===== src/rtl/serial_adder_ctrl_if.sv =====
// Operand/result handshake bundle for serial_adder_ctrl.
// sub_in exists only when SERIAL_ADDER_SUB_EN is defined.
interface serial_adder_ctrl_if #(
    parameter int unsigned WIDTH = 8
);
    logic             start_valid;
    logic             start_ready;
    logic [WIDTH-1:0] a_in;
    logic [WIDTH-1:0] b_in;
    logic             cin_in;
`ifdef SERIAL_ADDER_SUB_EN
    logic             sub_in;
`endif
    logic             busy;
    logic             done_valid;
    logic             done_ready;
    logic [WIDTH-1:0] sum_out;
    logic             cout_out;

    modport master (
`ifdef SERIAL_ADDER_SUB_EN
        output sub_in,
`endif
        output start_valid, a_in, b_in, cin_in, done_ready,
        input  start_ready, busy, done_valid, sum_out, cout_out
    );

    modport slave (
`ifdef SERIAL_ADDER_SUB_EN
        input  sub_in,
`endif
        input  start_valid, a_in, b_in, cin_in, done_ready,
        output start_ready, busy, done_valid, sum_out, cout_out
    );
endinterface


===== src/rtl/serial_adder_ctrl.sv =====
// Bit-serial adder: one full adder stepped LSB..MSB, carry held in a flop.
// Optional subtract mode enabled by macro SERIAL_ADDER_SUB_EN.
module serial_adder_ctrl #(
    parameter int unsigned WIDTH = 8
) (
    input  logic                clk,
    input  logic                rst_n,
    serial_adder_ctrl_if.slave  bus
);
    localparam int unsigned CW = (WIDTH > 1) ? $clog2(WIDTH) : 1;

    typedef enum logic [1:0] {S_IDLE, S_RUN, S_DONE} state_t;

    state_t           r_state;
    logic [WIDTH-1:0] r_a;
    logic [WIDTH-1:0] r_b;
    logic [WIDTH-1:0] r_res;
    logic             r_c;
    logic [CW-1:0]    r_cnt;
    logic [WIDTH-1:0] r_sum;
    logic             r_cout;
    logic             r_done_valid;
    logic             r_busy;
    logic             r_start_ready;
`ifdef SERIAL_ADDER_SUB_EN
    logic             r_sub;
`endif

    logic             w_b_bit;
    logic             w_s;
    logic             w_co;
    logic [WIDTH-1:0] w_res_next;
    logic             w_last;

`ifdef SERIAL_ADDER_SUB_EN
    assign w_b_bit = r_b[0] ^ r_sub;
`else
    assign w_b_bit = r_b[0];
`endif
    assign w_s    = r_a[0] ^ w_b_bit ^ r_c;
    assign w_co   = (r_a[0] & w_b_bit) | (r_c & (r_a[0] ^ w_b_bit));
    assign w_last = (r_cnt == CW'(WIDTH - 1));

    // Sum bits enter at the MSB so bit 0 lands in place after WIDTH shifts.
    generate
        if (WIDTH == 1) begin : g_res1
            assign w_res_next = w_s;
        end else begin : g_resn
            assign w_res_next = {w_s, r_res[WIDTH-1:1]};
        end
    endgenerate

    always_ff @(posedge clk or negedge rst_n) begin
        if (!rst_n) begin
            r_state       <= S_IDLE;
            r_a           <= '0;
            r_b           <= '0;
            r_res         <= '0;
            r_c           <= 1'b0;
            r_cnt         <= '0;
            r_sum         <= '0;
            r_cout        <= 1'b0;
            r_done_valid  <= 1'b0;
            r_busy        <= 1'b0;
            r_start_ready <= 1'b1;
`ifdef SERIAL_ADDER_SUB_EN
            r_sub         <= 1'b0;
`endif
        end else begin
            case (r_state)
                S_IDLE: begin
                    if (bus.start_valid) begin
                        r_a           <= bus.a_in;
                        r_b           <= bus.b_in;
                        r_res         <= '0;
                        r_cnt         <= '0;
`ifdef SERIAL_ADDER_SUB_EN
                        r_sub         <= bus.sub_in;
                        r_c           <= bus.sub_in ? 1'b1 : bus.cin_in;
`else
                        r_c           <= bus.cin_in;
`endif
                        r_start_ready <= 1'b0;
                        r_busy        <= 1'b1;
                        r_state       <= S_RUN;
                    end
                end
                S_RUN: begin
                    r_a   <= r_a >> 1;
                    r_b   <= r_b >> 1;
                    r_c   <= w_co;
                    r_res <= w_res_next;
                    if (w_last) begin
                        r_cnt        <= '0;
                        r_sum        <= w_res_next;
                        r_cout       <= w_co;
                        r_done_valid <= 1'b1;
                        r_state      <= S_DONE;
                    end else begin
                        r_cnt <= r_cnt + CW'(1);
                    end
                end
                S_DONE: begin
                    if (bus.done_ready) begin
                        r_done_valid  <= 1'b0;
                        r_busy        <= 1'b0;
                        r_start_ready <= 1'b1;
                        r_state       <= S_IDLE;
                    end
                end
                default: r_state <= S_IDLE;
            endcase
        end
    end

    assign bus.start_ready = r_start_ready;
    assign bus.busy        = r_busy;
    assign bus.done_valid  = r_done_valid;
    assign bus.sum_out     = r_sum;
    assign bus.cout_out    = r_cout;
endmodule


===== src/flat_wrapper.sv =====
// flat-port wrapper written by rule: the top's interface ports become plain ports
module serial_adder_ctrl_flat 
#(
    parameter int unsigned WIDTH = 8
)
  (clk, rst_n, bus_start_valid, bus_a_in, bus_b_in, bus_cin_in, bus_done_ready, bus_start_ready, bus_busy, bus_done_valid, bus_sum_out, bus_cout_out);
  serial_adder_ctrl_if #(.WIDTH(WIDTH)) bus_i ();
  input  logic clk;
  input  logic rst_n;
  input wire logic [$bits(bus_i.start_valid)-1:0] bus_start_valid;
  input wire logic [$bits(bus_i.a_in)-1:0] bus_a_in;
  input wire logic [$bits(bus_i.b_in)-1:0] bus_b_in;
  input wire logic [$bits(bus_i.cin_in)-1:0] bus_cin_in;
  input wire logic [$bits(bus_i.done_ready)-1:0] bus_done_ready;
  output wire logic [$bits(bus_i.start_ready)-1:0] bus_start_ready;
  output wire logic [$bits(bus_i.busy)-1:0] bus_busy;
  output wire logic [$bits(bus_i.done_valid)-1:0] bus_done_valid;
  output wire logic [$bits(bus_i.sum_out)-1:0] bus_sum_out;
  output wire logic [$bits(bus_i.cout_out)-1:0] bus_cout_out;
  assign bus_i.start_valid = bus_start_valid;
  assign bus_i.a_in = bus_a_in;
  assign bus_i.b_in = bus_b_in;
  assign bus_i.cin_in = bus_cin_in;
  assign bus_i.done_ready = bus_done_ready;
  assign bus_start_ready = bus_i.start_ready;
  assign bus_busy = bus_i.busy;
  assign bus_done_valid = bus_i.done_valid;
  assign bus_sum_out = bus_i.sum_out;
  assign bus_cout_out = bus_i.cout_out;
  serial_adder_ctrl #(.WIDTH(WIDTH)) u_core (.clk(clk), .rst_n(rst_n), .bus(bus_i));
endmodule

===== config.mk =====
export PLATFORM = ihp-sg13g2
export DESIGN_NAME = serial_adder_ctrl_flat
export DESIGN_NICKNAME = d
export VERILOG_FILES = /design/src/rtl/serial_adder_ctrl_if.sv /design/src/rtl/serial_adder_ctrl.sv /design/src/flat_wrapper.sv
export SDC_FILE = /design/constraint.sdc
export NUM_CORES = 1
export LEC_CHECK = 0
export BUFFER_PORTS_ARGS = -buffer_cell sg13g2_buf_2
export CORE_MARGIN = 22
export CORE_UTILIZATION = 60
export CTS_BUF_LIST = sg13g2_buf_16
export DETAILED_ROUTE_END_ITERATION = 8
export GPL_TIMING_DRIVEN = 0
export MAX_ROUTING_LAYER = Metal4
export PLACE_DENSITY = 0.86
export SYNTH_ARGS = -nofsm -noshare
export SYNTH_HDL_FRONTEND = slang
export SYNTH_SLANG_ARGS = --single-unit

===== constraint.sdc =====
create_clock -name clk -period 1.85 [get_ports clk]
set_input_delay 0.37 -clock clk [delete_from_list [all_inputs] [get_ports clk]]
set_output_delay 0.37 -clock clk [all_outputs]
set_load 0.01 [all_outputs]

==> metrics.cfg, run 1 <==
[outcome]
outcome=completed

[routing]
wire_per_inst_um=28.9
wirelength_um=6180
drt_iter0_drc=100
ant_nets=0
drc=0
drt-vias-per-instance=6.12
via_count=1310
drt_pass1_iterations=4

[cells_and_area]
fin_util_pct=79.1
final_cell_count_no_fill=214
stdcell_area_um2=4310
drive_gt1_share_pct=24.8
syn_to_final_growth_pct=23.9
fillerInstances=210
num_antenna_cells=0
nNetsFinal=230

[timing]
finalSetupTns_ns=0
period_needed_ns=1.36
drv_fanout=0
max_slew.worst_pin.slew_ns=0.335
fin_crit_sh_pct=73.3
rsz0062_at_grt=false
slew_headroom_pct=86.7
slew_viol_final=0
fin_skew_ns=0.00346
max_freq_mhz=737
hold_viol=0
finalSetupViolations=0

[pwr]
powerDensity_nw_per_um2=919
p_int_w=0.00309
p_leak_nw=109
peakVddDrop_uv=3930
p_sw_w=0.000866
combPwrFrac_pct=26.8
swShare_pct=21.9
p_clk_share_pct=25.4
power_frac_seq_pct=47.8

[setup_path]
r2r_cells=7
cp-start-kind=flip-flop
cp_max_fo=8
rrSetupSlack_ns=0.49
critPathArrivalTime_ns=1.40
crit_type=reg2reg
critPathCaptureType=flip-flop
crit_required_ns=1.89

[yosys]
synth_area_um2=3480
synthCells=153
syn_area_per_cell_um2=22.7
syn-num-nets=174
synth_cell_types=26
yosysWarnings=1
yosysSeqAreaShare_pct=57.7
synth-seq-cells=41

[run]
maxCapViolCount=0

[clock_tree]
clock-sinks=41
path_clk_slew_ns=0.02
cts-buffers-inserted=9
htree_levels=3
cts_hold_buf=0
cts_tree=done
cts-root-buf=buf_16
clk_latency_ns=0.16
cts_buffer_depth=2
cts_setup_buffers=0
cts-resized-gates=0

[floorplan]
initial_utilization_pct=63.9
die_width_um=120
die-area_um2=14400
nWellTaps=0
core-area_um2=5450
die_h_um=120
pin_count=33
fp-row-count=19

[grt]
grt_usage_pct=8.91
antenna_found_initial=0
grt_max_degree=9
grt_pass1_vias=1436
grt-ovfl-total=0
grt_pass1_wl_um=9820

[place]
port_buffers=32
post-place-cells=198
placed_cell_area_um2=3860
place_hpwl_um=4610
place.gp.congestion=0.620

[hold_path]
hold_path.class=reg2reg
whs_path_depth=2

per-layer routing:
layer	routed length (µm)	up-vias	part of all wire, %	global-route usage, %
Metal3	2480	33	40	8.99
Metal2	3510	594	57	17.5
Metal1	-	683	-	-
Metal4	186	0	3.0	0.167
Metal5	0	-	0	-
power groups by stage:
stage	combinational [W]	clock (W)	sequential [W]
3_3_place_gp	0.000986	0	0.00188
6_report	0.00106	0.00101	0.00189
4_1_cts	0.00107	0.00102	0.00189
3_5_place_dp	0.00105	0	0.00190
2_1_floorplan	0.000788	0	0.00187
5_1_grt	0.00115	0.00106	0.00192
cell usage after synthesis (all sizes together):
master / n / area, µm²
a21o: 9 / 114
nand3: 1 / 9.07
o21ai: 14 / 127
mux2: 38 / 689
dfrbpq: 41 / 2010
a22oi: 1 / 10.8
nor4: 1 / 10.9
nand2b: 3 / 32.7
a221oi: 1 / 14.5
nor2: 6 / 43.5
inv: 8 / 45.4
and4: 1 / 16.3
buf: 8 / 163
xnor2: 1 / 14.5
or2: 1 / 9.07
nor2b: 2 / 18.1
and2: 7 / 63.5
nand2: 7 / 54.4
a21oi: 2 / 18.1
xor2: 1 / 14.5
registers in the layout, indices dropped and copies added, names as in the netlist, 2 cells and up:
signal              flops
u_core.r_state          2
u_core.r_res            7
u_core.r_cnt            3
u_core.r_a              8
u_core.r_b              8
u_core.bus.sum_out      8
layout make-up:
cell class | count | area [µm²] | share of cell area, %
flip-flops and latches | 41 | 2010 | 46.6
clock inverters | 7 | 38.1 | 0.884
repair buffers | 45 | 385 | 8.93
plain buffers | 8 | 163 | 3.79
clock buffers | 9 | 408 | 9.47
multi-input cells | 96 | 1260 | 29.3
inverters | 8 | 45.4 | 1.05
cells in the final DEF (no fill, tap or decap), types with 3 or more instances in the layout:
cell	Yosys	final
a21o_1	9	9
and2_1	7	7
buf_1	0	13
buf_16	1	10
buf_2	2	34
buf_8	3	3
dfrbpq_1	41	41
inv_1	7	14
mux2_1	38	38
nand2_1	6	6
nor2_1	6	6
o21ai_1	14	14
critical path: stages, from the launching register on:
cell and delay [ns]:
dfrbpq_1 0.21, buf_16 0.09, buf_1 0.15, and4_2 0.25, nand2_2 0.08, buf_8 0.09, buf_1 0.18, mux2_1 0.18
through the flow:
stage                     worst slack (ns)  hold WS (ns)  total power, W
after floorplan                      0.901         0.267         0.00265
after global placement               0.758         0.285         0.00286
after detailed placement             0.517         0.292         0.00295
after CTS                            0.503         0.301         0.00399
after global routing                 0.433         0.311         0.00413
final                                0.493         0.302         0.00396
cell families after synthesis:
| logic type | share of synthesized area, % |
|---|---|
| AO/OA/AOI/OAI | 8.19 |
| XOR/XNOR | 0.835 |
| buffers and inverters | 6.00 |
| flip-flops | 57.7 |
| multiplexers | 19.8 |
| AND/OR/NAND/NOR | 7.41 |
final timing paths:
check,start,endpoint
min,u_core.bus.done_valid,u_core.bus.done_valid
max in group asynchronous,rst_n,u_core.bus.sum_out[1]
max,u_core.r_state[0],u_core.bus.sum_out[4]
min reg2reg,u_core.bus.done_valid,u_core.bus.done_valid
min in group asynchronous,rst_n,u_core.r_state[1]
max reg2reg,u_core.r_state[0],u_core.bus.sum_out[4]
Note: power is estimated with default switching activity, not from simulation.
==> run 2, diff against run 1 <==
Settings changed: CORE_UTILIZATION 60 to 50, PLACE_DENSITY 0.86 to 0.77.
Clock period 1.85 ns to 1.1 ns, I/O delays scaled along.
==> metrics.cfg, run 2 (synthesized netlist as in run 1, its figures left out) <==
[setup_path]
crit_path_frequent_cell=buf_8  ; was buf_1
critPathCaptureType=flip-flop  ; unchanged
cp_slowest_cell=dfrbpq_2  ; was and4_2
crit_buf_inv=4  ; unchanged
crit_chain=buf_16, buf_4, and4_2, nand2_2, buf_8, buf_8, mux2_1  ; was buf_16, buf_1, and4_2, nand2_2, buf_8, buf_1, mux2_1
crit_type=reg2reg  ; unchanged
critPathArrivalTime_ns=1.09  ; was 1.40 ns
cp_max_fo=8  ; unchanged
cp-start-kind=flip-flop  ; unchanged
crit_required_ns=1.14  ; was 1.89 ns
cp_top_family=buffers and inverters  ; unchanged
cpPeakStageDelay_ns=0.20  ; was 0.25 ns

[timing]
slew_headroom_pct=90.4  ; was 86.7%
fin_crit_sh_pct=96.0  ; was 73.3%
finalSetupTns_ns=0  ; unchanged
fin_skew_ns=0.000731  ; was 0.00346 ns
slew_viol_final=0  ; unchanged
finalSetupViolations=0  ; unchanged
max_freq_mhz=947  ; was 737 MHz
layout_setup_ws_ns=0.0444  ; was 0.493 ns
period_needed_ns=1.06  ; was 1.36 ns
rsz0062_at_grt=false  ; unchanged
drv_fanout=0  ; unchanged
hold_viol=0  ; unchanged
max_slew.worst_pin.slew_ns=0.240  ; was 0.335 ns

[grt]
grt_usage_pct=7.51  ; was 8.91%
grt_max_degree=9  ; unchanged
antenna_found_initial=0  ; unchanged
grt-ovfl-total=0  ; unchanged
grt_pass1_vias=1425  ; was 1436
grt_pass1_wl_um=9470  ; was 9820 µm

[run]
maxCapViolCount=0  ; unchanged

[floorplan]
fp-row-count=21  ; was 19
nWellTaps=0  ; unchanged
initial_utilization_pct=52.8  ; was 63.9%
pin_count=33  ; unchanged
die_width_um=127  ; was 120 µm
core-area_um2=6590  ; was 5450 µm²
die_h_um=127  ; was 120 µm
die-area_um2=16200  ; was 14400 µm²

[routing]
via_count=1315  ; was 1310
ant_nets=0  ; unchanged
drt_iter0_drc=72  ; was 100
wire_per_inst_um=27.3  ; was 28.9 µm
drt_pass1_iterations=4  ; unchanged
drt-vias-per-instance=6.00  ; was 6.12
wirelength_um=5990  ; was 6180 µm
drc=0  ; unchanged

[pwr]
powerDensity_nw_per_um2=1530  ; was 919 nW/µm²
p_int_w=0.00532  ; was 0.00309 W
peakVddDrop_uv=9420  ; was 3930 µV
swShare_pct=21.5  ; was 21.9%
p_sw_w=0.00146  ; was 0.000866 W
total_power_w=0.00677  ; was 0.00396 W
combPwrFrac_pct=28.1  ; was 26.8%
p_clk_share_pct=24.9  ; was 25.4%
power_frac_seq_pct=47.0  ; was 47.8%
p_leak_nw=172  ; was 109 nW

[cells_and_area]
syn_to_final_growth_pct=27.0  ; was 23.9%
num_antenna_cells=0  ; unchanged
fin_util_pct=67.0  ; was 79.1%
fillerInstances=313  ; was 210
nNetsFinal=235  ; was 230
final_common_cell=dfrbpq_1  ; unchanged
drive_gt1_share_pct=27.4  ; was 24.8%
final_cell_mix=dfrbpq_1, mux2_1, buf_2  ; unchanged

[clock_tree]
cts_buffer_depth=2  ; unchanged
htree_levels=3  ; unchanged
cts_tree=done  ; unchanged
clock-sinks=41  ; unchanged
clk_latency_ns=0.16  ; about the same
cts_hold_buf=0  ; unchanged
path_clk_slew_ns=0.02  ; about the same
cts-root-buf=buf_16  ; unchanged
cts-buffers-inserted=9  ; unchanged

[place]
port_buffers=32  ; unchanged
place_hpwl_um=4440  ; was 4610 µm
pre_cts_ws_ns=-0.231  ; was 0.517 ns
place.gp.congestion=0.620  ; about the same

[outcome]
outcome=completed  ; unchanged

[hold_path]
hold_path.class=in2reg  ; was reg2reg

## run 2: changes by cell type in the layout (fill, tap and decap cells not counted), sizes merged
cell / change
buf: +5
## run 2: routing by layer
metal,up-vias,global-route usage [%],wire (µm)
Metal5,-,-,0
Metal4,0,0,103
Metal3,18,8.04,2530
Metal2,603,14.3,3360
Metal1,694,-,-
## run 2: what timing repair did
| action | 4_1_cts | 5_1_grt |
|---|---|---|
| gates resized for setup | 12 | 5 |
| endpoints found under the setup margin | 28 | 22 |
| setup buffers | 2 | 3 |
| pin swaps | 1 | 1 |
## run 2: metrics by stage
| step | hold WS (ns) | instances | instance area, µm² |
|---|---|---|---|
| 3_3_place_gp | 0.287 | 185 | 3770 |
| 4_1_cts | 0.208 | 217 | 4380 |
| 2_1_floorplan | 0.267 | 153 | 3480 |
| 3_5_place_dp | 0.306 | 199 | 3870 |
| 5_1_grt | 0.205 | 219 | 4420 |
| 6_report | 0.214 | 219 | 4420 |
## run 2: power by group through the flow
stage,Sequential [W],Clock (W),Combinational [W]
after CTS,0.00319,0.00171,0.00187
after floorplan,0.00314,0,0.00133
final,0.00318,0.00169,0.00191
after global placement,0.00315,0,0.00167
after detailed placement,0.00319,0,0.00176
after global routing,0.00323,0.00176,0.00206
## run 2: cell type report
class | instances | area [µm²] | area share (%)
buffer | 7 | 149 | 3.37
clock buffer | 9 | 408 | 9.24
clock inverter | 7 | 38.1 | 0.862
inverter | 8 | 45.4 | 1.03
multi-input combinational | 96 | 1260 | 28.6
sequential | 41 | 2010 | 45.5
timing repair buffer | 51 | 503 | 11.4
## run 2: worst paths after layout
kind | slack, ns | from | to | depth (start not counted)
min in group asynchronous | 0.38 | rst_n | u_core.r_state[1] | 2
setup reg to reg | 0.04 | u_core.r_state[0] | u_core.bus.sum_out[4] | 7
hold / removal | 0.21 | bus_done_ready | u_core.r_state[1] | 2
setup / recovery | 0.04 | u_core.r_state[0] | u_core.bus.sum_out[4] | 7
hold reg to reg | 0.31 | u_core.r_res[1] | u_core.r_res[1] | 1
max in group asynchronous | 0.38 | rst_n | u_core.r_c | 3
## run 2: worst reg2reg max path, delay by kind of cell, from the launching register on
kind          cells  stage delay [ns]
buf+inv           4             0.36
mux               1             0.13
flops             1             0.20
simple gates      2             0.26
==> run 3, diff against run 2 <==
Settings changed: CORE_UTILIZATION 50 to 56, PLACE_DENSITY 0.77 to 0.81.
Clock period 1.1 ns to 1 ns, I/O delays scaled along.
==> metrics.cfg, run 3 (synthesized netlist as in run 1, its figures left out) <==
[timing]
layout_setup_ws_ns=0.0476  ; was 0.0444 ns
max_slew.worst_pin.slew_ns=0.236  ; was 0.240 ns
finalSetupTns_ns=0  ; unchanged
rsz0062_at_grt=false  ; unchanged
max_freq_mhz=1050  ; was 947 MHz
hold_viol=0  ; unchanged
slew_viol_final=0  ; unchanged
fin_crit_sh_pct=95.2  ; was 96.0%
slew_headroom_pct=90.6  ; was 90.4%
fin_skew_ns=0.00367  ; was 0.000731 ns
period_needed_ns=0.952  ; was 1.06 ns
drv_fanout=0  ; unchanged
finalSetupViolations=0  ; unchanged

[setup_path]
cp_top_family=buffers and inverters  ; unchanged
r2r_cells=7  ; unchanged
cp_max_fo=8  ; unchanged
cp-start-kind=flip-flop  ; unchanged
crit_chain=inv_2, buf_4, o21ai_1, buf_2, buf_8, buf_2, mux2_1  ; was buf_16, buf_4, and4_2, nand2_2, buf_8, buf_8, mux2_1
r2r_start=u_core.r_state[1]  ; was u_core.r_state[0]
cpPeakStageDelay_ns=0.20  ; about the same
path_depth=7  ; unchanged
critPathCaptureType=flip-flop  ; unchanged
crit_buf_inv=5  ; was 4
crit_type=reg2reg  ; unchanged
cp_slowest_cell=dfrbpq_1  ; was dfrbpq_2
crit_path_frequent_cell=buf_2  ; was buf_8
crit_required_ns=1.04  ; was 1.14 ns
critPathLaunch=u_core.r_state[1]  ; was u_core.r_state[0]
critPathArrivalTime_ns=0.99  ; was 1.09 ns

[clock_tree]
cts_buffer_depth=2  ; unchanged
cts_tree=done  ; unchanged
clock-sinks=41  ; unchanged
cts-buffers-inserted=9  ; unchanged
cts_hold_buf=0  ; unchanged
cts-root-buf=buf_16  ; unchanged
clk_latency_ns=0.16  ; about the same
path_clk_slew_ns=0.02  ; about the same
htree_levels=3  ; unchanged

[grt]
grt_usage_pct=8.21  ; was 7.51%
grt_pass1_wl_um=9850  ; was 9470 µm
antenna_found_initial=0  ; unchanged
grt-ovfl-total=0  ; unchanged
grt_pass1_vias=1464  ; was 1425
grt_max_degree=9  ; unchanged

[cells_and_area]
final_cell_count_no_fill=217  ; was 219
final_common_cell=dfrbpq_1  ; unchanged
num_antenna_cells=0  ; unchanged
syn_to_final_growth_pct=27.1  ; was 27.0%
final_cell_mix=dfrbpq_1, mux2_1, buf_2  ; unchanged
drive_gt1_share_pct=27.6  ; was 27.4%
regArea_um2=2010  ; unchanged
nNetsFinal=233  ; was 235
multi_input_area_um2=1260  ; unchanged
fillerInstances=243  ; was 313
stdcell_area_um2=4420  ; about the same

[routing]
drt_iter0_drc=55  ; was 72
wire_per_inst_um=28.6  ; was 27.3 µm
ant_nets=0  ; unchanged
drc=0  ; unchanged
drt_pass1_iterations=4  ; unchanged
wirelength_um=6210  ; was 5990 µm
drt-vias-per-instance=6.12  ; was 6.00
via_count=1327  ; was 1315

[place]
post-place-cells=198  ; was 199
pre_cts_ws_ns=-0.354  ; was -0.231 ns
place.gp.congestion=0.636  ; was 0.620
port_buffers=32  ; unchanged
placed_cell_area_um2=3860  ; was 3870 µm²
place_hpwl_um=4480  ; was 4440 µm

[floorplan]
pin_count=33  ; unchanged
nWellTaps=0  ; unchanged
die-area_um2=15100  ; was 16200 µm²
die_h_um=123  ; was 127 µm
die_width_um=123  ; was 127 µm
core-area_um2=5950  ; was 6590 µm²
fp-row-count=20  ; was 21
initial_utilization_pct=58.4  ; was 52.8%

[run]
maxCapViolCount=0  ; unchanged

[hold_path]
hold_path.class=in2reg  ; unchanged
hold_start=bus_done_ready  ; unchanged
whs_path_depth=2  ; unchanged

[pwr]
peakVddDrop_uv=20600  ; was 9420 µV
p_leak_nw=138  ; was 172 nW
powerDensity_nw_per_um2=1700  ; was 1530 nW/µm²

[outcome]
outcome=completed  ; unchanged

-- run 3: repair_timing --
item | 4_1_cts | 5_1_grt
resized for setup | 21 | 2
setup buffers | 4 | 2
hold endpoints to repair | 0 | 0
setup endpoints to repair | 31 | 20
pin swaps | 2 | 1
-- run 3: metrics by stage --
stage	util, %	hold WS (ns)	total power, W
3_3_place_gp	63.3	0.289	0.00530
2_1_floorplan	-	0.267	0.00491
6_report	74.3	0.199	0.00751
3_5_place_dp	64.9	0.302	0.00545
5_1_grt	74.3	0.210	0.00782
4_1_cts	74.7	0.192	0.00760
-- run 3: path summary, 6_finish.rpt --
kind | endpoint | slack (ns)
setup / recovery | u_core.r_a[3] | 0.05
hold / removal | u_core.r_state[1] | 0.20
setup reg to reg | u_core.r_a[3] | 0.05
hold reg to reg | u_core.bus.done_valid | 0.31
max in group asynchronous | u_core.r_c | 0.25
min in group asynchronous | u_core.r_b[1] | 0.38
-- run 3: routing by layer --
metal,up-vias,track usage [%],wire length [µm]
Metal2,617,15.1,3390
Metal5,-,-,0
Metal3,26,9.18,2650
Metal4,0,0,175
Metal1,684,-,-
-- run 3: layout make-up --
cell class	instances	area share, %
multi-input combinational	96	28.6
timing repair buffer	51	12.8
sequential	41	45.5
inverter	8	1.03
clock buffer	9	9.24
buffer	5	2.01
clock inverter	7	0.862
-- run 3: where the power goes --
part	total [W]	switching, W	internal, W
Combinational	0.00215	0.000809	0.00134
Sequential	0.00350	0.000293	0.00321
Clock	0.00186	0.000530	0.00133
Total	0.00751	0.00163	0.00587
